This design was run with modified .lib files in place of the original ASAP7 PDK's. Gate delays, capacitances and power were changed (see the excerpt below), so these are not the results of the original ASAP7. The PDK's .lef, .gds and wire RC files are unchanged.

**config.mk**
```make
export PLATFORM = asap7
export DESIGN_NAME = uart_cmd_sequencer
export DESIGN_NICKNAME = d
export VERILOG_FILES = /design/src/rtl/uart_pkg.sv /design/src/rtl/uart_tx_byte.sv /design/src/rtl/uart_cmd_sequencer.sv
export SDC_FILE = /design/constraint.sdc
export NUM_CORES = 1
export LEC_CHECK = 0
export ABC_AREA = 1
export BC_NLDM_LIB_FILES = /design/modified/asap7sc7p5t_AO_RVT_FF_nldm_211120.lib /design/modified/asap7sc7p5t_INVBUF_RVT_FF_nldm_220122.lib /design/modified/asap7sc7p5t_OA_RVT_FF_nldm_211120.lib /design/modified/asap7sc7p5t_SIMPLE_RVT_FF_nldm_211120.lib /design/modified/asap7sc7p5t_SEQ_RVT_FF_nldm_220123.lib
export BUFFER_PORTS_ARGS = -buffer_cell BUFx2_ASAP7_75t_R
export CORE_MARGIN = 1
export CORE_UTILIZATION = 31
export CORNER = BC
export DETAILED_ROUTE_END_ITERATION = 12
export HOLD_SLACK_MARGIN = 15.0
export PLACE_DENSITY = 0.55
export SLEW_MARGIN = 20
export SYNTH_ARGS = -nofsm -noshare
export SYNTH_HDL_FRONTEND = slang
export SYNTH_SLANG_ARGS = --single-unit
```
**constraint.sdc**
```tcl
# times in ps, capacitances in fF
create_clock -name clk -period 125 [get_ports clk]
set_input_delay 0 -clock clk [delete_from_list [all_inputs] [get_ports clk]]
set_output_delay 0 -clock clk [all_outputs]
set_load 1 [all_outputs]
```
**src/rtl/uart_pkg.sv**
```systemverilog
// Shared constants and types for the UART command sequencer.
package uart_pkg;

    // Start bit, eight data bits and a stop bit make one character
    localparam int UART_FRAME_BITS      = 10;
    // 50 MHz clock divided down to 115200 baud
    localparam int DEFAULT_CLKS_PER_BIT = 434;

    // Frame sequencer states
    typedef enum logic [1:0] {
        IDLE = 2'd0,
        SEND = 2'd1,
        GAP  = 2'd2,
        DONE = 2'd3
    } state_t;

    // Default twelve-byte command frame; byte 0 is transmitted first
    typedef logic [11:0][7:0] cmd_frame_t;

endpackage

```
**src/rtl/uart_tx_byte.sv**
```systemverilog
// Bit-level 8N1 serializer: start bit, d[0]..d[7], stop bit, CLKS_PER_BIT clocks each.
//
// Handshake: a byte is accepted on any clock edge where valid & ready are both
// high; data must be stable in that cycle. ready is high while idle, and also
// during the final cycle of the stop bit. This lets the next start bit follow
// the stop bit directly. If nothing is offered then, the serializer goes idle.
module uart_tx_byte
    import uart_pkg::*;
#(
    parameter int CLKS_PER_BIT = DEFAULT_CLKS_PER_BIT
) (
    input  logic       clk,
    input  logic       rst,
    input  logic [7:0] data,
    input  logic       valid,
    output logic       ready,
    output logic       tx
);

    localparam int BAUD_W = $clog2(CLKS_PER_BIT);

    logic              active;
    logic [8:0]        shreg;     // remaining bits after the start bit: data then stop
    logic [3:0]        bit_cnt;   // 0 = start bit, 1..8 = data, 9 = stop bit
    logic [BAUD_W-1:0] baud_cnt;
    logic              last_tick;

    assign last_tick = active && (bit_cnt == 4'(UART_FRAME_BITS - 1))
                              && (baud_cnt == BAUD_W'(CLKS_PER_BIT - 1));
    assign ready     = ~active | last_tick;

    // Load on handshake, otherwise step through the bit cells of the character
    always_ff @(posedge clk) begin
        if (rst) begin
            active   <= 1'b0;
            tx       <= 1'b1;
            shreg    <= '1;
            bit_cnt  <= '0;
            baud_cnt <= '0;
        end else if (valid && ready) begin
            active   <= 1'b1;
            tx       <= 1'b0;
            shreg    <= {1'b1, data};
            bit_cnt  <= '0;
            baud_cnt <= '0;
        end else if (active) begin
            if (baud_cnt == BAUD_W'(CLKS_PER_BIT - 1)) begin
                baud_cnt <= '0;
                if (bit_cnt == 4'(UART_FRAME_BITS - 1)) begin
                    active <= 1'b0;
                    tx     <= 1'b1;
                end else begin
                    bit_cnt <= bit_cnt + 4'd1;
                    tx      <= shreg[0];
                    shreg   <= {1'b1, shreg[8:1]};
                end
            end else begin
                baud_cnt <= baud_cnt + BAUD_W'(1);
            end
        end
    end

endmodule

```
**src/rtl/uart_cmd_sequencer.sv**
```systemverilog
// Sends a captured NUM_BYTES command frame as back-to-back 8N1 characters.
module uart_cmd_sequencer
    import uart_pkg::*;
#(
    parameter int CLKS_PER_BIT = DEFAULT_CLKS_PER_BIT,
    parameter int NUM_BYTES    = 12,
    parameter int GAP_CLKS     = 0
) (
    input  logic                      clk,
    input  logic                      rst,
    input  logic                      uart_start,
    input  logic [NUM_BYTES-1:0][7:0] cmd_buf,
    output logic                      tx,
    output logic                      busy,
    output logic                      done
);

    localparam int IDX_W = (NUM_BYTES > 1) ? $clog2(NUM_BYTES) : 1;
    localparam int GAP_W = (GAP_CLKS > 1) ? $clog2(GAP_CLKS) : 1;

    state_t                    state;    // visible to checkers by hierarchical name
    logic                      start_q;
    logic                      trig;
    logic [NUM_BYTES-1:0][7:0] frame;
    logic [IDX_W-1:0]          idx;
    logic [IDX_W-1:0]          idx_next;
    logic                      last_byte;
    logic [GAP_W-1:0]          gap_cnt;
    logic                      ser_valid;
    logic                      ser_ready;
    logic [7:0]                ser_data;

    assign trig      = uart_start & ~start_q;
    assign idx_next  = idx + IDX_W'(1);
    assign last_byte = (idx == IDX_W'(NUM_BYTES - 1));

    // Offer a byte to the serializer in the same cycle the FSM decides to send,
    // so the start bit appears one clock after the deciding edge
    always_comb begin
        ser_valid = 1'b0;
        ser_data  = frame[idx];
        case (state)
            IDLE: if (trig) begin
                ser_valid = 1'b1;
                ser_data  = cmd_buf[0];
            end
            SEND: if (ser_ready && !last_byte && (GAP_CLKS == 0)) begin
                ser_valid = 1'b1;
                ser_data  = frame[idx_next];
            end
            GAP:  if (gap_cnt == GAP_W'(GAP_CLKS - 1)) ser_valid = 1'b1;
            default: ser_valid = 1'b0;
        endcase
    end

    // Frame sequencer: edge detect, capture, byte ordering, gap and status
    always_ff @(posedge clk) begin
        if (rst) begin
            state   <= IDLE;
            start_q <= 1'b0;
            busy    <= 1'b0;
            done    <= 1'b0;
            idx     <= '0;
            gap_cnt <= '0;
            frame   <= '0;
        end else begin
            start_q <= uart_start;
            done    <= 1'b0;
            case (state)
                IDLE: if (trig) begin
                    frame <= cmd_buf;
                    busy  <= 1'b1;
                    idx   <= '0;
                    state <= SEND;
                end
                SEND: if (ser_ready) begin
                    if (last_byte) begin
                        busy  <= 1'b0;
                        done  <= 1'b1;
                        state <= DONE;
                    end else begin
                        idx <= idx_next;
                        if (GAP_CLKS > 0) begin
                            gap_cnt <= '0;
                            state   <= GAP;
                        end
                    end
                end
                GAP: begin
                    if (gap_cnt == GAP_W'(GAP_CLKS - 1)) state <= SEND;
                    else gap_cnt <= gap_cnt + GAP_W'(1);
                end
                DONE: state <= IDLE;
                default: state <= IDLE;
            endcase
        end
    end

    uart_tx_byte #(
        .CLKS_PER_BIT(CLKS_PER_BIT)
    ) u_tx_byte (
        .clk  (clk),
        .rst  (rst),
        .data (ser_data),
        .valid(ser_valid),
        .ready(ser_ready),
        .tx   (tx)
    );

endmodule

```
**asap7_excerpts/config.mk**
```make
# Some lines of asap7/config.mk
# A value set with ?= is a default, which the design's own settings replace.
export DONT_USE_CELLS          = *x1p*_ASAP7* *xp*_ASAP7*
export DONT_USE_CELLS          += SDF* ICG*
export IO_PLACER_H             ?= M4
export IO_PLACER_V             ?= M5
export MIN_ROUTING_LAYER       ?= M2
export MIN_CLK_ROUTING_LAYER   ?= M4
export MAX_ROUTING_LAYER       ?= M7
```
**asap7_excerpts/tech.lef**
```lef
# Some lines of asap7/lef/asap7_tech_1x_201209.lef
LAYER M2
  TYPE ROUTING ;
  DIRECTION HORIZONTAL ;
  WIDTH 0.018 ;
  PITCH 0.045 0.036 ;
END M2
LAYER M3
  TYPE ROUTING ;
  DIRECTION VERTICAL ;
  PITCH 0.036 ;
  WIDTH 0.018 ;
END M3
LAYER M4
  TYPE ROUTING ;
  DIRECTION HORIZONTAL ;
  PITCH 0.048 ;
  WIDTH 0.024 ;
END M4
LAYER M5
  TYPE ROUTING ;
  DIRECTION VERTICAL ;
  PITCH 0.048 ;
  WIDTH 0.024 ;
END M5
LAYER M6
  TYPE ROUTING ;
  DIRECTION HORIZONTAL ;
  PITCH 0.064 ;
  WIDTH 0.032 ;
END M6
LAYER M7
  TYPE ROUTING ;
  DIRECTION VERTICAL ;
  PITCH 0.064 ;
  WIDTH 0.032 ;
  TYPE ROUTING ;
  DIRECTION VERTICAL ;
END M7
# Some lines of asap7/lef/asap7sc7p5t_28_R_1x_220121a.lef
SITE asap7sc7p5t
  CLASS CORE ;
  SIZE 0.054 BY 0.270 ;
END asap7sc7p5t
```
**asap7_excerpts/setRC.tcl**
```tcl
# Some lines of asap7/setRC.tcl
# Resistance in kohm and capacitance in fF, per um of wire. Final timing uses extracted values instead.
set_layer_rc -layer M2 -resistance 4.62311E-02 -capacitance 1.84542E-01
set_layer_rc -layer M3 -resistance 3.63251E-02 -capacitance 1.53955E-01
set_layer_rc -layer M4 -resistance 2.03083E-02 -capacitance 1.89434E-01
set_layer_rc -layer M5 -resistance 1.93005E-02 -capacitance 1.71593E-01
set_layer_rc -layer M6 -resistance 1.18619E-02 -capacitance 1.76146E-01
set_layer_rc -layer M7 -resistance 1.25311E-02 -capacitance 1.47030E-01
set_wire_rc -signal -resistance 3.23151E-02 -capacitance 1.73323E-01
set_wire_rc -clock -resistance 5.13971E-02 -capacitance 1.44549E-01
```
**asap7_excerpts/modified/cells.lib**
```liberty
/* modified .lib: these are not the original PDK's values */
/* An excerpt, not the whole library; the values are the modified ones that the flow read. It holds,
   for a selection of cell families, the type with the most instances after synthesis of run 1. It
   also covers part of the worst setup path after layout of run 1. Delay tables are given for some
   arcs of that path, cut to the rows and columns near its slews and loads. Further tables are
   examples, with their first few index points only. Units and nominal conditions, the same in each
   file, are given once. Everything else is left out. */
/* /design/modified/asap7sc7p5t_AO_RVT_FF_nldm_211120.lib (modified) */
library (asap7sc7p5t_AO_RVT_FF_nldm_211120) {
  delay_model : table_lookup;
  capacitive_load_unit (1,ff);
  leakage_power_unit : "1pW";
  time_unit : "1ps";
  voltage_unit : "1V";
  input_threshold_pct_fall : 50;
  input_threshold_pct_rise : 50;
  nom_voltage : 0.77;
  output_threshold_pct_fall : 50;
  output_threshold_pct_rise : 50;
  slew_lower_threshold_pct_fall : 10;
  slew_lower_threshold_pct_rise : 10;
  slew_upper_threshold_pct_fall : 90;
  slew_upper_threshold_pct_rise : 90;
  lu_table_template (delay_template_7x7_x1) {
    variable_1 : input_net_transition;
    variable_2 : total_output_net_capacitance;
  }
  cell (AOI21x1_ASAP7_75t_R) {
    area : 0.11664;
    leakage_power () {
      value : 123.613;
    }
    pin (Y) {
      direction : output;
      function : "(!A1 * !B) + (!A2 * !B)";
      max_capacitance : 23.04;
      timing () {
        related_pin : "A1";
        timing_sense : negative_unate;
        timing_type : combinational;
        cell_rise (delay_template_7x7_x1) {
          index_1 ("5, 10, 20");
          index_2 ("0.36, 0.72");
          values ( \
            "3.04375, 3.57223", \
            "3.52326, 4.11076", \
            "4.1793, 4.85579" \
          );
        }
      }
    }
    pin (A1) {
      direction : input;
      capacitance : 0.967036;
    }
    pin (A2) {
      direction : input;
      capacitance : 0.850021;
    }
    pin (B) {
      direction : input;
      capacitance : 0.968464;
    }
  }
}
/* /design/modified/asap7sc7p5t_INVBUF_RVT_FF_nldm_220122.lib (modified) */
library (asap7sc7p5t_INVBUF_RVT_FF_nldm_211120) {
  lu_table_template (delay_template_7x7_x1) {
    variable_1 : input_net_transition;
    variable_2 : total_output_net_capacitance;
  }
  cell (BUFx12f_ASAP7_75t_R) {
    area : 0.26244;
    pin (Y) {
      direction : output;
      function : "A";
      max_capacitance : 368.64;
      timing () {
        related_pin : "A";
        timing_sense : positive_unate;
        timing_type : combinational;
        cell_fall (delay_template_7x7_x1) {
          index_1 ("10, 20, 40");
          index_2 ("23.04, 46.08, 92.16");
          values ( \
            "17.6127, 22.5339, 31.8634", \
            "20.5015, 25.4361, 34.7599", \
            "24.8218, 29.8423, 39.2366" \
          );
        }
      }
    }
    pin (A) {
      direction : input;
      capacitance : 2.10742;
    }
  }
  cell (BUFx2_ASAP7_75t_R) {
    area : 0.0729;
    leakage_power () {
      value : 99.1556;
    }
    pin (Y) {
      direction : output;
      function : "A";
      max_capacitance : 92.16;
    }
    pin (A) {
      direction : input;
      capacitance : 0.467404;
    }
  }
  cell (INVx1_ASAP7_75t_R) {
    area : 0.04374;
    leakage_power () {
      value : 27.3976;
    }
    pin (Y) {
      direction : output;
      function : "!A";
      max_capacitance : 46.08;
    }
    pin (A) {
      direction : input;
      capacitance : 0.533298;
    }
  }
  cell (INVx2_ASAP7_75t_R) {
    area : 0.05832;
    pin (Y) {
      direction : output;
      function : "!A";
      max_capacitance : 92.16;
      timing () {
        related_pin : "A";
        timing_sense : negative_unate;
        timing_type : combinational;
        cell_fall (delay_template_7x7_x1) {
          index_1 ("5, 10, 20");
          index_2 ("2.88, 5.76");
          values ( \
            "4.28105, 6.61648", \
            "5.31318, 7.69805", \
            "6.7935, 9.76419" \
          );
        }
      }
    }
    pin (A) {
      direction : input;
      capacitance : 1.02995;
    }
  }
}
/* /design/modified/asap7sc7p5t_OA_RVT_FF_nldm_211120.lib (modified) */
library (asap7sc7p5t_OA_RVT_FF_nldm_211120) {
  lu_table_template (delay_template_7x7_x1) {
    variable_1 : input_net_transition;
    variable_2 : total_output_net_capacitance;
  }
  power_lut_template (power_template_7x7_x1) {
    variable_1 : input_transition_time;
    variable_2 : total_output_net_capacitance;
  }
  cell (OA21x2_ASAP7_75t_R) {
    area : 0.10206;
    leakage_power () {
      value : 101.818;
    }
    pin (Y) {
      direction : output;
      function : "(A1 * B) + (A2 * B)";
      max_capacitance : 92.16;
      timing () {
        related_pin : "A2";
        timing_sense : positive_unate;
        timing_type : combinational;
        cell_fall (delay_template_7x7_x1) {
          index_1 ("5, 10, 20");
          index_2 ("1.44, 2.88, 5.76");
          values ( \
            "11.9925, 13.7568, 16.6846", \
            "12.9844, 14.7125, 17.6377", \
            "15.1143, 16.8509, 19.7693" \
          );
        }
      }
      internal_power () {
        related_pin : "B";
        when : "(!A1 * A2)";
        rise_power (power_template_7x7_x1) {
          index_1 ("5, 10, 20");
          index_2 ("1.44, 2.88");
          values ( \
            "0.298485, 0.312298", \
            "0.290374, 0.303271", \
            "0.283836, 0.293065" \
          );
        }
      }
    }
    pin (A1) {
      direction : input;
      capacitance : 0.550338;
    }
    pin (A2) {
      direction : input;
      capacitance : 0.577156;
    }
    pin (B) {
      direction : input;
      capacitance : 0.566326;
    }
  }
}
/* /design/modified/asap7sc7p5t_SIMPLE_RVT_FF_nldm_211120.lib (modified) */
library (asap7sc7p5t_SIMPLE_RVT_FF_nldm_250407) {
  lu_table_template (delay_template_7x7) {
    variable_1 : input_net_transition;
    variable_2 : total_output_net_capacitance;
  }
  power_lut_template (power_template_7x7) {
    variable_1 : input_transition_time;
    variable_2 : total_output_net_capacitance;
  }
  cell (AND2x2_ASAP7_75t_R) {
    area : 0.08748;
    cell_leakage_power : 80.4228;
    leakage_power () {
      value : 80.4228;
    }
    pin (Y) {
      direction : output;
      function : "(A * B)";
      max_capacitance : 92.16;
      timing () {
        related_pin : "A";
        timing_sense : positive_unate;
        timing_type : combinational;
        cell_rise (delay_template_7x7) {
          index_1 ("5, 10");
          index_2 ("1.44, 2.88");
          values ( \
            "12.9006, 15.1096", \
            "13.7617, 15.9686" \
          );
        }
      }
    }
    pin (A) {
      direction : input;
      capacitance : 0.390214;
    }
    pin (B) {
      direction : input;
      capacitance : 0.398138;
    }
  }
  cell (NAND2x1_ASAP7_75t_R) {
    area : 0.08748;
    cell_leakage_power : 92.739;
    leakage_power () {
      value : 92.739;
    }
    pin (Y) {
      direction : output;
      function : "(!A) + (!B)";
      max_capacitance : 46.08;
      timing () {
        related_pin : "B";
        timing_sense : negative_unate;
        timing_type : combinational;
        cell_rise (delay_template_7x7) {
          index_1 ("10, 20");
          index_2 ("0.72, 1.44");
          values ( \
            "4.29213, 5.45401", \
            "5.52541, 7.062" \
          );
        }
      }
      internal_power () {
        related_pin : "B";
        rise_power (power_template_7x7) {
          index_1 ("5, 10");
          index_2 ("0.72, 1.44");
          values ( \
            "0.300431, 0.328468", \
            "0.274011, 0.298336" \
          );
        }
      }
    }
    pin (A) {
      direction : input;
      capacitance : 0.830815;
    }
    pin (B) {
      direction : input;
      capacitance : 0.832023;
    }
  }
  cell (NOR2x1_ASAP7_75t_R) {
    area : 0.08748;
    cell_leakage_power : 72.4792;
    leakage_power () {
      value : 72.4792;
    }
    pin (Y) {
      direction : output;
      function : "(!A * !B)";
      max_capacitance : 46.08;
      timing () {
        related_pin : "A";
        timing_sense : negative_unate;
        timing_type : combinational;
        cell_rise (delay_template_7x7) {
          index_1 ("5, 10, 20");
          index_2 ("0.72, 1.44");
          values ( \
            "3.98137, 5.08985", \
            "4.69651, 5.84037", \
            "5.61784, 6.98163" \
          );
        }
      }
    }
    pin (A) {
      direction : input;
      capacitance : 1.06765;
    }
    pin (B) {
      direction : input;
      capacitance : 1.08211;
    }
  }
  cell (OR2x2_ASAP7_75t_R) {
    area : 0.08748;
    cell_leakage_power : 121.751;
    leakage_power () {
      value : 121.751;
    }
    pin (Y) {
      direction : output;
      function : "(A) + (B)";
      max_capacitance : 92.16;
      timing () {
        related_pin : "A";
        timing_sense : positive_unate;
        timing_type : combinational;
        cell_rise (delay_template_7x7) {
          index_1 ("5, 10");
          index_2 ("5.76, 11.52");
          values ( \
            "12.2667, 16.864", \
            "13.1885, 17.7864" \
          );
        }
      }
    }
    pin (A) {
      direction : input;
      capacitance : 0.378919;
    }
    pin (B) {
      direction : input;
      capacitance : 0.377548;
    }
  }
  cell (XOR2x2_ASAP7_75t_R) {
    area : 0.16038;
    cell_leakage_power : 137.216;
    leakage_power () {
      value : 137.216;
    }
    pin (Y) {
      direction : output;
      function : "(A * !B) + (!A * B)";
      max_capacitance : 92.16;
      timing () {
        related_pin : "A";
        timing_sense : non_unate;
        timing_type : combinational;
        cell_rise (delay_template_7x7) {
          index_1 ("5, 10, 20");
          index_2 ("1.44, 2.88, 5.76");
          values ( \
            "14.7867, 16.4416, 19.2587", \
            "15.7259, 17.3835, 20.2", \
            "17.3595, 19.0184, 21.8367" \
          );
        }
      }
    }
    pin (A) {
      direction : input;
      capacitance : 0.776744;
    }
    pin (B) {
      direction : input;
      capacitance : 0.843757;
    }
  }
}
/* /design/modified/asap7sc7p5t_SEQ_RVT_FF_nldm_220123.lib (modified) */
library (asap7sc7p5t_SEQ_RVT_FF_nldm_220123) {
  lu_table_template (delay_template_7x7) {
    variable_1 : input_net_transition;
    variable_2 : total_output_net_capacitance;
  }
  power_lut_template (passive_power_template_7x1) {
    variable_1 : input_transition_time;
  }
  cell (DFFHQNx1_ASAP7_75t_R) {
    area : 0.2916;
    leakage_power () {
      value : 221.526;
    }
    pin (QN) {
      direction : output;
      function : "IQN";
      max_capacitance : 46.08;
    }
    pin (CLK) {
      direction : input;
      capacitance : 0.448929;
      internal_power () {
        when : "(!D * !QN)";
        fall_power (passive_power_template_7x1) {
          index_1 ("5, 10, 20");
          values ( \
            "0.678842, 0.673363, 0.668486" \
          );
        }
      }
    }
    pin (D) {
      direction : input;
      capacitance : 0.534361;
    }
    ff (IQN,IQNN) {
      clocked_on : "CLK";
      next_state : "!D";
    }
  }
  cell (DFFHQNx2_ASAP7_75t_R) {
    area : 0.30618;
    pin (QN) {
      direction : output;
      function : "IQN";
      max_capacitance : 92.16;
      timing () {
        related_pin : "CLK";
        timing_sense : non_unate;
        timing_type : rising_edge;
        cell_fall (delay_template_7x7) {
          index_1 ("5, 10");
          index_2 ("1.44, 2.88, 5.76");
          values ( \
            "25.1422, 27.7165, 31.8253", \
            "26.1159, 28.6885, 32.7986" \
          );
        }
      }
    }
    pin (CLK) {
      direction : input;
      capacitance : 0.448885;
    }
    pin (D) {
      direction : input;
      capacitance : 0.534536;
    }
    ff (IQN,IQNN) {
      clocked_on : "CLK";
      next_state : "!D";
    }
  }
}
```
(results with the modified .lib)
# Use of the excerpt's cells after synthesis of run 1
[synth_cell_usage] lib_cell="NAND2x1" n=180 area_um2=15.746
[synth_cell_usage] lib_cell="OA21x2" n=157 area_um2=16.023
[synth_cell_usage] lib_cell="DFFHQNx1" n=129 area_um2=37.616
[synth_cell_usage] lib_cell="INVx1" n=129 area_um2=5.642
[synth_cell_usage] lib_cell="AOI21x1" n=105 area_um2=12.247
[synth_cell_usage] lib_cell="BUFx2" n=54 area_um2=3.937
[synth_cell_usage] lib_cell="NOR2x1" n=53 area_um2=4.636
[synth_cell_usage] lib_cell="INVx2" n=12 area_um2=0.700
[synth_cell_usage] lib_cell="OR2x2" n=11 area_um2=0.962
[synth_cell_usage] lib_cell="XOR2x2" n=4 area_um2=0.642
[synth_cell_usage] lib_cell="AND2x2" n=4 area_um2=0.350
[synth_cell_usage] lib_cell="BUFx12f" n=2 area_um2=0.525
[synth_cell_usage] lib_cell="types not in the excerpt (19)" n=145 area_um2=19.421
[synth_cell_usage] lib_cell="all cells" n=985 area_um2=118.448

# Worst setup path after layout of run 1, arc by arc
# Loads are pin plus wire capacitance. Wire resistance can move a delay away from a plain table lookup.
[layout_launch] path_type="flip-flop to flip-flop" launch_clock_arrival_ps=55.0
[layout_arcs] lib_cell="DFFHQNx2" pins="CLK to QN" edge_in_out="rise to fall" wire_delay_in_ps=0.0 input_slew_ps=9.8 fanout=5 output_load_fF=4.56 cell_delay_ps=30.8 out_arrival_ps=85.9
[layout_arcs] lib_cell="NAND2x1" pins="B to Y" edge_in_out="fall to rise" wire_delay_in_ps=0.4 input_slew_ps=17.0 fanout=2 output_load_fF=0.97 cell_delay_ps=5.6 out_arrival_ps=91.9
[layout_arcs] lib_cell="OR2x2" pins="A to Y" edge_in_out="rise to rise" wire_delay_in_ps=0.1 input_slew_ps=6.6 fanout=5 output_load_fF=5.89 cell_delay_ps=12.3 out_arrival_ps=104.3
[layout_arcs] lib_cell="INVx2" pins="A to Y" edge_in_out="rise to fall" wire_delay_in_ps=0.8 input_slew_ps=13.0 fanout=3 output_load_fF=5.15 cell_delay_ps=7.1 out_arrival_ps=112.1
[layout_arcs] lib_cell="BUFx12f" pins="A to Y" edge_in_out="fall to fall" wire_delay_in_ps=1.4 input_slew_ps=12.3 fanout=26 output_load_fF=23.98 cell_delay_ps=14.3 out_arrival_ps=127.8
[layout_arcs] lib_cell="BUFx6f" pins="A to Y" edge_in_out="fall to fall" wire_delay_in_ps=14.3 input_slew_ps=46.3 fanout=10 output_load_fF=7.02 cell_delay_ps=22.6 out_arrival_ps=164.6
[layout_arcs] lib_cell="OA21x2" pins="A2 to Y" edge_in_out="fall to fall" wire_delay_in_ps=1.4 input_slew_ps=11.6 fanout=1 output_load_fF=0.57 cell_delay_ps=12.3 out_arrival_ps=178.3
[layout_capture] arrival_time_ps=178.4 required_time_ps=175.7 setup_slack_ps=-2.7

(results with the modified .lib)
==> results of run 1 <==
## per-stage QoR
step | total power, W | hold WS [ps] | utilization | area (sq um)
finish | 0.00550 | 20.0 | 0.467 | 177
global route | 0.00565 | 16.6 | 0.467 | 177
CTS | 0.00531 | -19.2 | 0.415 | 157
detailed placement | 0.00318 | 14.6 | 0.350 | 133
global placement | 0.00317 | 14.5 | 0.350 | 133
floorplan | 0.00289 | 1.71 | - | 118
## registers in the layout (all words and copies together) (netlist names), 2 cells and up
register,cells
frame,96
idx,4
state,2
u_tx_byte.baud_cnt,9
u_tx_byte.bit_cnt,4
u_tx_byte.shreg,8
## synth_stat cells
master,n,area (sq um)
OA21x2,157,16.0
OA211x2,13,1.52
NOR3x1,6,0.962
BUFx3,1,0.0875
BUFx4f,1,0.117
OAI22x1,7,1.02
XOR2x2,4,0.642
OAI21x1,19,2.22
INVx3,1,0.0729
NAND2x1,180,15.7
NOR2x2,5,0.729
AO22x1,1,0.131
XNOR2x2,1,0.160
BUFx6f,1,0.146
INVx2,12,0.700
INVx8,1,0.146
OR4x1,1,0.102
AND3x1,4,0.350
OR2x2,11,0.962
AOI22x1,30,4.37
BUFx2,54,3.94
DFFHQNx1,129,37.6
AO21x1,15,1.31
BUFx12f,2,0.525
AND2x2,4,0.350
AOI21x1,105,12.2
INVx1,129,5.64
NAND2x2,12,1.75
NOR2x1,53,4.64
NAND3x1,22,3.53
AOI211x1,4,0.700
## layout make-up
cell class / instances / area [sq um]
multi-input combinational: 654 / 69.5
tap: 144 / 4.20
sequential: 129 / 37.7
fill: 1780 / 202
inverter: 143 / 6.65
clock inverter: 6 / 0.467
clock buffer: 25 / 5.54
timing repair buffer: 685 / 52.9
## report_power, final
part | switching (W) | total [W] | internal (W)
sequential | 0.0000754 | 0.00174 | 0.00166
clock | 0.000610 | 0.00197 | 0.00136
combinational | 0.000768 | 0.00179 | 0.00102
## cells by family after synthesis
kind of cell              synth area share
AOI/OAI and AO/OA                    0.334
and+or+nand+nor                      0.246
buffers and inverters               0.0960
DFF                                  0.318
xor gates and xnor gates           0.00677
## how the worst min path moves through the flow
stage / startpoint / to / slack, ps
after floorplan: cmd_buf[3] / frame[3]$_SDFFE_PP0P_ / 2
after global placement: cmd_buf[5] / frame[5]$_SDFFE_PP0P_ / 15
after detailed placement: cmd_buf[5] / frame[5]$_SDFFE_PP0P_ / 15
after CTS: cmd_buf[68] / frame[68]$_SDFFE_PP0P_ / -19
after global routing: cmd_buf[60] / frame[60]$_SDFFE_PP0P_ / 17
final: cmd_buf[60] / frame[60]$_SDFFE_PP0P_ / 20
## metal layers
metal,part of all wire,vias up,track usage,routed length (um)
M6,0,0,0,0
M1,-,4493,-,-
M5,0.026,0,0.0219,90
M3,0.52,469,0.174,1800
M7,0,-,0,0
M4,0.062,83,0.0198,214
M2,0.39,5817,0.180,1350
## tightest hold or removal path, cell delays in order
cell and delay (ps):
BUFx2 10, BUFx2 11, BUFx2 11, BUFx2 11
BUFx2 11, BUFx2 11, OA21x2 11, OA21x2 7
## what timing repair did
item | 4_1_cts | 5_1_grt
pin swaps | 0 | 5
endpoints found under the setup margin | 9 | 16
cloned | 0 | 0
resized for setup | 2 | 12
setup buffers | 0 | 4
endpoints found under the hold margin | 129 | 84
hold buffers | 255 | 260
==> out/results.txt, run 1 <==
Post-Route Skew - 4.18 ps
Slowest Stage Delay on Critical Path - 31 ps
synthesized instance count - 985
global route overflow - 0
CP Launch Type - flop
via count - 10,900
drt pass-1 iters - 4
internal reg-to-reg setup slack - -3 ps
R2R cell count - 6
failing checks - setup timing
Final Non-Filler Cells - 1,786
Levels on crit path - 6
critical path class - flop to flop
Tcrit/Tclk final - 1.02
gp weighted congestion - 0.587
leading cell type in the layout, fill and taps excluded - BUFx2
RSZ-0062 raised after global routing - true
# H-tree levels - 4
Tmin final - 128 ps
Row Count - 72
most frequent cells in the layout - BUFx2, NAND2x1, OA21x2
Buf+Inv Stages, Crit Path - 3
Total Routed Length - 3.46 mm
FF+latch count, synth - 129
die height - 21.5 um
R2R Path Start - state[1]$_SDFFE_PP0P_
first-pass GRT wire length - 4.67 mm
Max Slew Vio Count - 0
pre-CTS WS - -0.240 ps
share of layout cells above drive strength 1 - 0.576
Final WS setup - -2.66 ps
Fmax achieved - 7830 MHz
CP endpoint kind - flop
max-cap viol count - 0
Mapped Area - 118 sq um
clock root buffer - BUFx4
port buffer count - 101
Layout area overhead - 49.3%
Crit-path slowest cell - DFFHQNx2
Slew headroom - 0.780
Initial DRC Count - 133
Routed Antenna Nets - 0
clk sinks - 129
n_diodes - 0
wire length per cell - 1.94 um
Initial Util - 0.313
Hold Path Class - input pin to flop
clock-pin slew on the worst setup and hold paths - 10 ps
sequential-to-total area share from yosys stat - 0.318
final hold vios - 0
vias in the first global route - 9,101
worst setup path startpoint - state[1]$_SDFFE_PP0P_
crit path DAT - 178 ps
CTS tree - done
Leak - 141 nW
CTS Buffer Depth - 2
Mapped Avg Cell Area - 0.120 sq um
endpoints failing setup - 10
Via density - 6.08
delay-heaviest family, CP - buffers and inverters
worst skew pair latency - 57 ps
post-placement cell count - 1,237
Syn Nets - 1,084
Fin Setup TNS - -18.0 ps
Max VDD drop - 10,900 uV
largest net degree at the start of global routing - 42
I/O pin cnt - 102
nets@finish - 1,729
Crit path required time - 176 ps
CORE AREA - 379 sq um
pwr dens - 31,100 nW/um^2
Critical Path End - frame[33]$_SDFFE_PP0P_
number of remaining DRC errors - 0
total CTS buffers - 17
Yosys warnings - 1
R2R Path End - frame[33]$_SDFFE_PP0P_
die width - 21.5 um
Die ar. - 464 sq um
worst path cell trace - NAND2x1 > OR2x2 > INVx2 > BUFx12f > BUFx6f > OA21x2
Global Route Usage Sum - 0.0816
hold depth - 8
Crit Path Max Fanout - 26
status - complete, but fails checks
dpl hpwl - 2.31 mm
Netlist cell types - 31
worst-margin pin slew - 70.5 ps
Power figures use the tool's default switching activity.
==> run 2, diff against run 1 <==
--- a/config.mk
+++ b/config.mk
@@ -8,11 +8,11 @@
 export ABC_AREA = 1
 export BC_NLDM_LIB_FILES = /design/modified/asap7sc7p5t_AO_RVT_FF_nldm_211120.lib /design/modified/asap7sc7p5t_INVBUF_RVT_FF_nldm_220122.lib /design/modified/asap7sc7p5t_OA_RVT_FF_nldm_211120.lib /design/modified/asap7sc7p5t_SIMPLE_RVT_FF_nldm_211120.lib /design/modified/asap7sc7p5t_SEQ_RVT_FF_nldm_220123.lib
 export BUFFER_PORTS_ARGS = -buffer_cell BUFx2_ASAP7_75t_R
+export CORE_ASPECT_RATIO = 0.8
 export CORE_MARGIN = 1
 export CORE_UTILIZATION = 31
 export CORNER = BC
 export DETAILED_ROUTE_END_ITERATION = 12
-export HOLD_SLACK_MARGIN = 15.0
 export PLACE_DENSITY = 0.55
 export SLEW_MARGIN = 20
 export SYNTH_ARGS = -nofsm -noshare
(results with the modified .lib)
==> run 2 against run 1 <==
  * Sequential power barely moved
  * Clock-buffer cell count fell by 1
  * Flip-flop and latch count did not move
  * Utilization fell by 2.8 points
  * Clock power is 14% higher
  * The flow now finishes without violations
  * Wire length fell by 5.3%
  * Die area grew 0.10%
  * Via count down 5.9%
  * Clock skew grew 9.5 ps
  * Sequential share of layout area increased by 1.5 points
  * Non-clock buffer count shrank 171
==> out/results.txt, run 2 (synthesized netlist as in run 1, its figures left out) <==
endpoints failing setup - 0
Fin Setup TNS - 0 ps
Post-Route Utilization - 0.439
worst skew pair latency - 61 ps
status - completed
Crit-path slowest cell - DFFHQNx2
post-placement cell count - 1,220
DP Area - 132 sq um
Die ar. - 465 sq um
clk sinks - 129
Initial Util - 0.314
CTS Buffer Depth - 2
port buffer count - 101
largest reg by FF count - frame
drt pass-1 iters - 4
die height - 19.5 um
first-pass GRT wire length - 4.80 mm
worst path cell trace - NOR2x2 > BUFx3 > NAND2x1 > NAND2x1 > AOI21x1 > AOI21x1 > NAND2x1 > AOI21x1 > INVx1 > AOI21x1 > INVx2 > NAND2x2
crit path DAT - 167 ps
Row Count - 64
share of layout cells above drive strength 1 - 0.526
CP Launch Type - flop
clock root buffer - BUFx8
Tcrit/Tclk final - 0.998
biggest regs - frame (96), u_tx_byte.baud_cnt (9), u_tx_byte.shreg (8)
gp weighted congestion - 0.583
Buf+Inv Stages, Crit Path - 3
grt M4 use - 0.0316
Initial DRC Count - 155
number of remaining DRC errors - 0
largest net degree at the start of global routing - 61
clock-pin slew on the worst setup and hold paths - 9 ps
worst setup path startpoint - idx[0]$_SDFFE_PP0P_
delay-heaviest family, CP - flip-flops
most frequent cells in the layout - BUFx2, NAND2x1, OA21x2
Min-Delay Startpoint - rst
pwr dens - 34,300 nW/um^2
Total Routed Length - 3.27 mm
Final Non-Filler Cells - 1,600
CORE AREA - 377 sq um
Slowest Stage Delay on Critical Path - 34 ps
critical path class - flop to flop
M3 Use GR - 0.144
CP endpoint kind - flop
Slew headroom - 0.750
crit-path most repeated cell - AOI21x1
GRT busiest layer - M2
fin area - 165 sq um
via count - 10,200
I/O pin cnt - 102
internal reg-to-reg setup slack - 0.2 ps
RSZ-0062 raised after global routing - true
R2R Path Start - idx[0]$_SDFFE_PP0P_
Max Slew Vio Count - 0
die width - 23.9 um
Crit Path Max Fanout - 11
dpl hpwl - 2.30 mm
CTS tree - done
# H-tree levels - 4
nets@finish - 1,558
final hold vios - 0
Post-Route Skew - 13.6 ps
M2 Usage GRT - 0.216
Layout area overhead - 39.6%
Max VDD drop - 19,900 uV
n_diodes - 0
Routed Antenna Nets - 0
Hold Path Class - input pin to flop
total CTS buffers - 17
Global Route Usage Sum - 0.0835
wire length per cell - 2.05 um
Crit path required time - 167 ps
vias in the first global route - 9,159
Via density - 6.39
max FFs per register - 96
Tmin final - 125 ps
worst-margin pin slew - 80.0 ps
Fmax achieved - 8010 MHz
max-cap viol count - 0
Leak - 134 nW
global route overflow - 0
leading cell type in the layout, fill and taps excluded - BUFx2
==> run 2: metrics by stage <==
step / setup WS, ps / hold slack [ps] / power [W]
global placement: 1.02 / 15.2 / 0.00316
finish: 0.209 / 0.0593 / 0.00567
detailed placement: 0.349 / 15.3 / 0.00316
floorplan: -4.47 / 1.71 / 0.00289
CTS: 0.593 / -12.8 / 0.00557
global route: -2.76 / -0.539 / 0.00583
==> run 2: per-layer routing <==
layer / vias up / wire length (um)
M3: 452 / 1440
M6: 0 / 0
M5: 0 / 89
M2: 5546 / 1460
M4: 69 / 285
M7: - / 0
M1: 4152 / -
==> run 2: path summary, 6_finish.rpt <==
kind                            depth (start not counted)                                 to
worst max-delay path                                   12    u_tx_byte.shreg[1]$_SDFFE_PP1P_
worst min-delay path                                    5                idx[3]$_SDFFE_PP0P_
worst max register to register                         12    u_tx_byte.shreg[1]$_SDFFE_PP1P_
worst min register to register                          3  u_tx_byte.bit_cnt[1]$_SDFFE_PP0P_
==> run 2: final cells by class <==
class | count | area, sq um
clock buffer | 24 | 6.36
clock inverter | 8 | 0.671
fill | 1819 | 212
inverter | 143 | 6.58
multi-input combinational | 654 | 69.8
sequential | 129 | 37.7
tap | 128 | 3.73
timing repair buffer | 514 | 40.6
==> run 2: where the power goes <==
part | total, W | switching, W | internal [W]
sequential | 0.00174 | 0.0000759 | 0.00166
clock | 0.00225 | 0.000685 | 0.00156
combinational | 0.00169 | 0.000745 | 0.000941
==> run 2: repair_timing <==
action	in CTS	in global routing
endpoints found under the setup margin	0	77
setup buffers	0	4
hold endpoints to repair	127	76
resized for setup	0	21
hold buffers	251	92
==> run 2: tightest hold or removal path: cells and delay by family <==
| family | cells | cell delay, ps |
|---|---|---|
| buffers and inverters | 4 | 57 |
| AO/OA/AOI/OAI | 1 | 5 |
==> run 3, diff against run 2 <==
--- a/config.mk
+++ b/config.mk
@@ -8,12 +8,12 @@
 export ABC_AREA = 1
 export BC_NLDM_LIB_FILES = /design/modified/asap7sc7p5t_AO_RVT_FF_nldm_211120.lib /design/modified/asap7sc7p5t_INVBUF_RVT_FF_nldm_220122.lib /design/modified/asap7sc7p5t_OA_RVT_FF_nldm_211120.lib /design/modified/asap7sc7p5t_SIMPLE_RVT_FF_nldm_211120.lib /design/modified/asap7sc7p5t_SEQ_RVT_FF_nldm_220123.lib
 export BUFFER_PORTS_ARGS = -buffer_cell BUFx2_ASAP7_75t_R
+export CAP_MARGIN = 40
 export CORE_ASPECT_RATIO = 0.8
 export CORE_MARGIN = 1
 export CORE_UTILIZATION = 31
 export CORNER = BC
 export DETAILED_ROUTE_END_ITERATION = 12
-export PLACE_DENSITY = 0.55
 export SLEW_MARGIN = 20
 export SYNTH_ARGS = -nofsm -noshare
 export SYNTH_HDL_FRONTEND = slang
==> constraint.sdc (replaced) <==
# times in ps, capacitances in fF
create_clock -name clk -period 125 [get_ports clk]
set_input_delay 0 -clock clk [delete_from_list [all_inputs] [get_ports clk]]
set_output_delay 0 -clock clk [all_outputs]
set_load 0.5 [all_outputs]
(results with the modified .lib)
==> run 3 against run 2 <==
  * Design area grew 1.5%
  * Utilization grew 0.66 points
  * Final cell count grew 0.38%
  * Hold slack gained 0.95 ps
  * Flip-flop and latch count is the same
  * Global-route usage grew 0.070 points
  * Non-clock buffer count grew 6
  * Sequential power is essentially flat
  * Worst setup slack gained 0.15 ps
  * Clock power grew 28%
  * Largest power group unchanged
  * Highest routed layer is now M6
  * Via count grew 2.8%
==> out/results.txt, run 3 (synthesized netlist as in run 1, its figures left out) <==
clock share of power - 0.458
max-cap viol count - 0
first-pass GRT wire length - 4.85 mm
RSZ-0062 raised after global routing - true
# H-tree levels - 4
most frequent cells in the layout - BUFx2, NAND2x1, OA21x2
Buf+Inv Stages, Crit Path - 4
Slew headroom - 0.790
Hold Path Class - input pin to flop
Max VDD drop - 18,000 uV
Internal - 0.00474 W
total CTS buffers - 17
Leak - 137 nW
top sig layer - M6
via count - 10,500
CP Launch Type - flop
Routed Antenna Nets - 0
gp weighted congestion - 0.582
Initial Util - 0.314
clock root buffer - BUFx8
internal reg-to-reg setup slack - 0.4 ps
CORE AREA - 377 sq um
global route overflow - 0
max FFs per register - 96
Post-Route Skew - 6.85 ps
port buffer count - 101
Max Slew Vio Count - 0
Layout area overhead - 41.7%
biggest regs - frame (96), u_tx_byte.baud_cnt (9), u_tx_byte.shreg (8)
critical path class - flop to flop
Slowest Stage Delay on Critical Path - 33 ps
share of layout cells above drive strength 1 - 0.528
largest reg by FF count - frame
nets@finish - 1,564
Row Count - 64
crit path DAT - 168 ps
routed wl M4 - 283 um
CP endpoint kind - flop
worst skew pair latency - 55 ps
Crit Path Max Fanout - 9
status - completed
Via density - 6.54
routed wl M3 - 1.52 mm
Crit path required time - 168 ps
die width - 23.9 um
Die ar. - 465 sq um
Tcrit/Tclk final - 0.997
die height - 19.5 um
number of remaining DRC errors - 0
clock-pin slew on the worst setup and hold paths - 9 ps
delay-heaviest family, CP - simple AND/OR/NAND/NOR gates
worst-margin pin slew - 67.1 ps
dpl hpwl - 2.32 mm
Global Route Usage Sum - 0.0842
I/O pin cnt - 102
Flop pwr share - 0.278
wire length per cell - 2.10 um
worst path cell trace - NOR2x2 > BUFx6f > NAND3x1 > NAND2x1 > INVx1 > NOR2x2 > NAND2x1 > AOI21x1 > INVx1 > AOI21x1 > INVx2 > NAND2x2
n_diodes - 0
drt pass-1 iters - 4
vias in the first global route - 9,241
clk sinks - 129
Tmin final - 125 ps
Sw Ratio - 0.245
DRT M2 WL - 1.46 mm
Post-Route Utilization - 0.445
Total Routed Length - 3.37 mm
leading cell type in the layout, fill and taps excluded - BUFx2
Fmax achieved - 8020 MHz
largest net degree at the start of global routing - 41
NetSw - 0.00153 W
Pwr Total - 0.00627 W
Comb pwr share - 0.264
CTS tree - done
Initial DRC Count - 186
CTS Buffer Depth - 2
endpoints failing setup - 0
pwr dens - 37,400 nW/um^2
final hold vios - 0
Crit-path slowest cell - DFFHQNx2
-- run 3: tightest hold or removal path, stage by stage --
cell and delay (ps):
BUFx2 10, BUFx2 11, BUFx2 11, BUFx2 11, OA21x2 11, OA21x2 7
-- run 3: per-stage QoR --
step / setup slack, ps / TNS (ps) / std cells / hold slack [ps] / area [sq um]
floorplan: -4.47 / -25.2 / 985 / 1.71 / 118
global placement: 1.57 / 0 / 1219 / 15.2 / 132
finish: 0.361 / 0 / 1606 / 1.01 / 168
global route: -2.62 / -15.6 / 1606 / 0.0331 / 168
CTS: 0.337 / 0 / 1502 / -14.6 / 159
detailed placement: -0.683 / -0.683 / 1219 / 14.9 / 132
-- run 3: layer usage --
| metal | up-vias | GRT usage |
|---|---|---|
| M3 | 600 | 0.147 |
| M5 | 2 | 0.0227 |
| M4 | 95 | 0.0256 |
| M7 | - | 0 |
| M2 | 5649 | 0.218 |
| M6 | 0 | 0 |
| M1 | 4164 | - |
-- run 3: final cells by class --
type                    count  area, sq um
flip-flops and latches    129         37.6
well taps                 128         3.73
clock inverters             7        0.773
clock buffers              25         8.49
repair buffers            520         40.8
inverters                 143         6.60
multi-input cells         654         69.8
fillers                  1750          209
-- run 3: power groups by stage --
stage | registers (W) | clock network, W | logic [W]
3_5_place_dp | 0.00177 | 0 | 0.00138
2_1_floorplan | 0.00176 | 0 | 0.00113
3_3_place_gp | 0.00178 | 0 | 0.00138
4_1_cts | 0.00174 | 0.00289 | 0.00156
5_1_grt | 0.00175 | 0.00295 | 0.00173
6_report | 0.00174 | 0.00287 | 0.00166
-- run 3: final timing paths --
path              cells past startpoint                              end                 from
hold / removal                        6           frame[11]$_SDFFE_PP0P_          cmd_buf[11]
setup / recovery                     12  u_tx_byte.shreg[4]$_SDFFE_PP1P_  idx[1]$_SDFFE_PP0P_
setup reg to reg                     12  u_tx_byte.shreg[4]$_SDFFE_PP1P_  idx[1]$_SDFFE_PP0P_
hold reg to reg                       1                busy$_SDFFE_PP0P_    busy$_SDFFE_PP0P_
-- run 3: timing repair --
action / 4_1_cts / 5_1_grt
endpoints found under the hold margin: 126 / 67
setup endpoints to repair: 2 / 48
cloned: 0 / 2
resized for setup: 2 / 15
hold buffers: 251 / 97
pin swaps: 0 / 2
setup buffers: 0 / 5
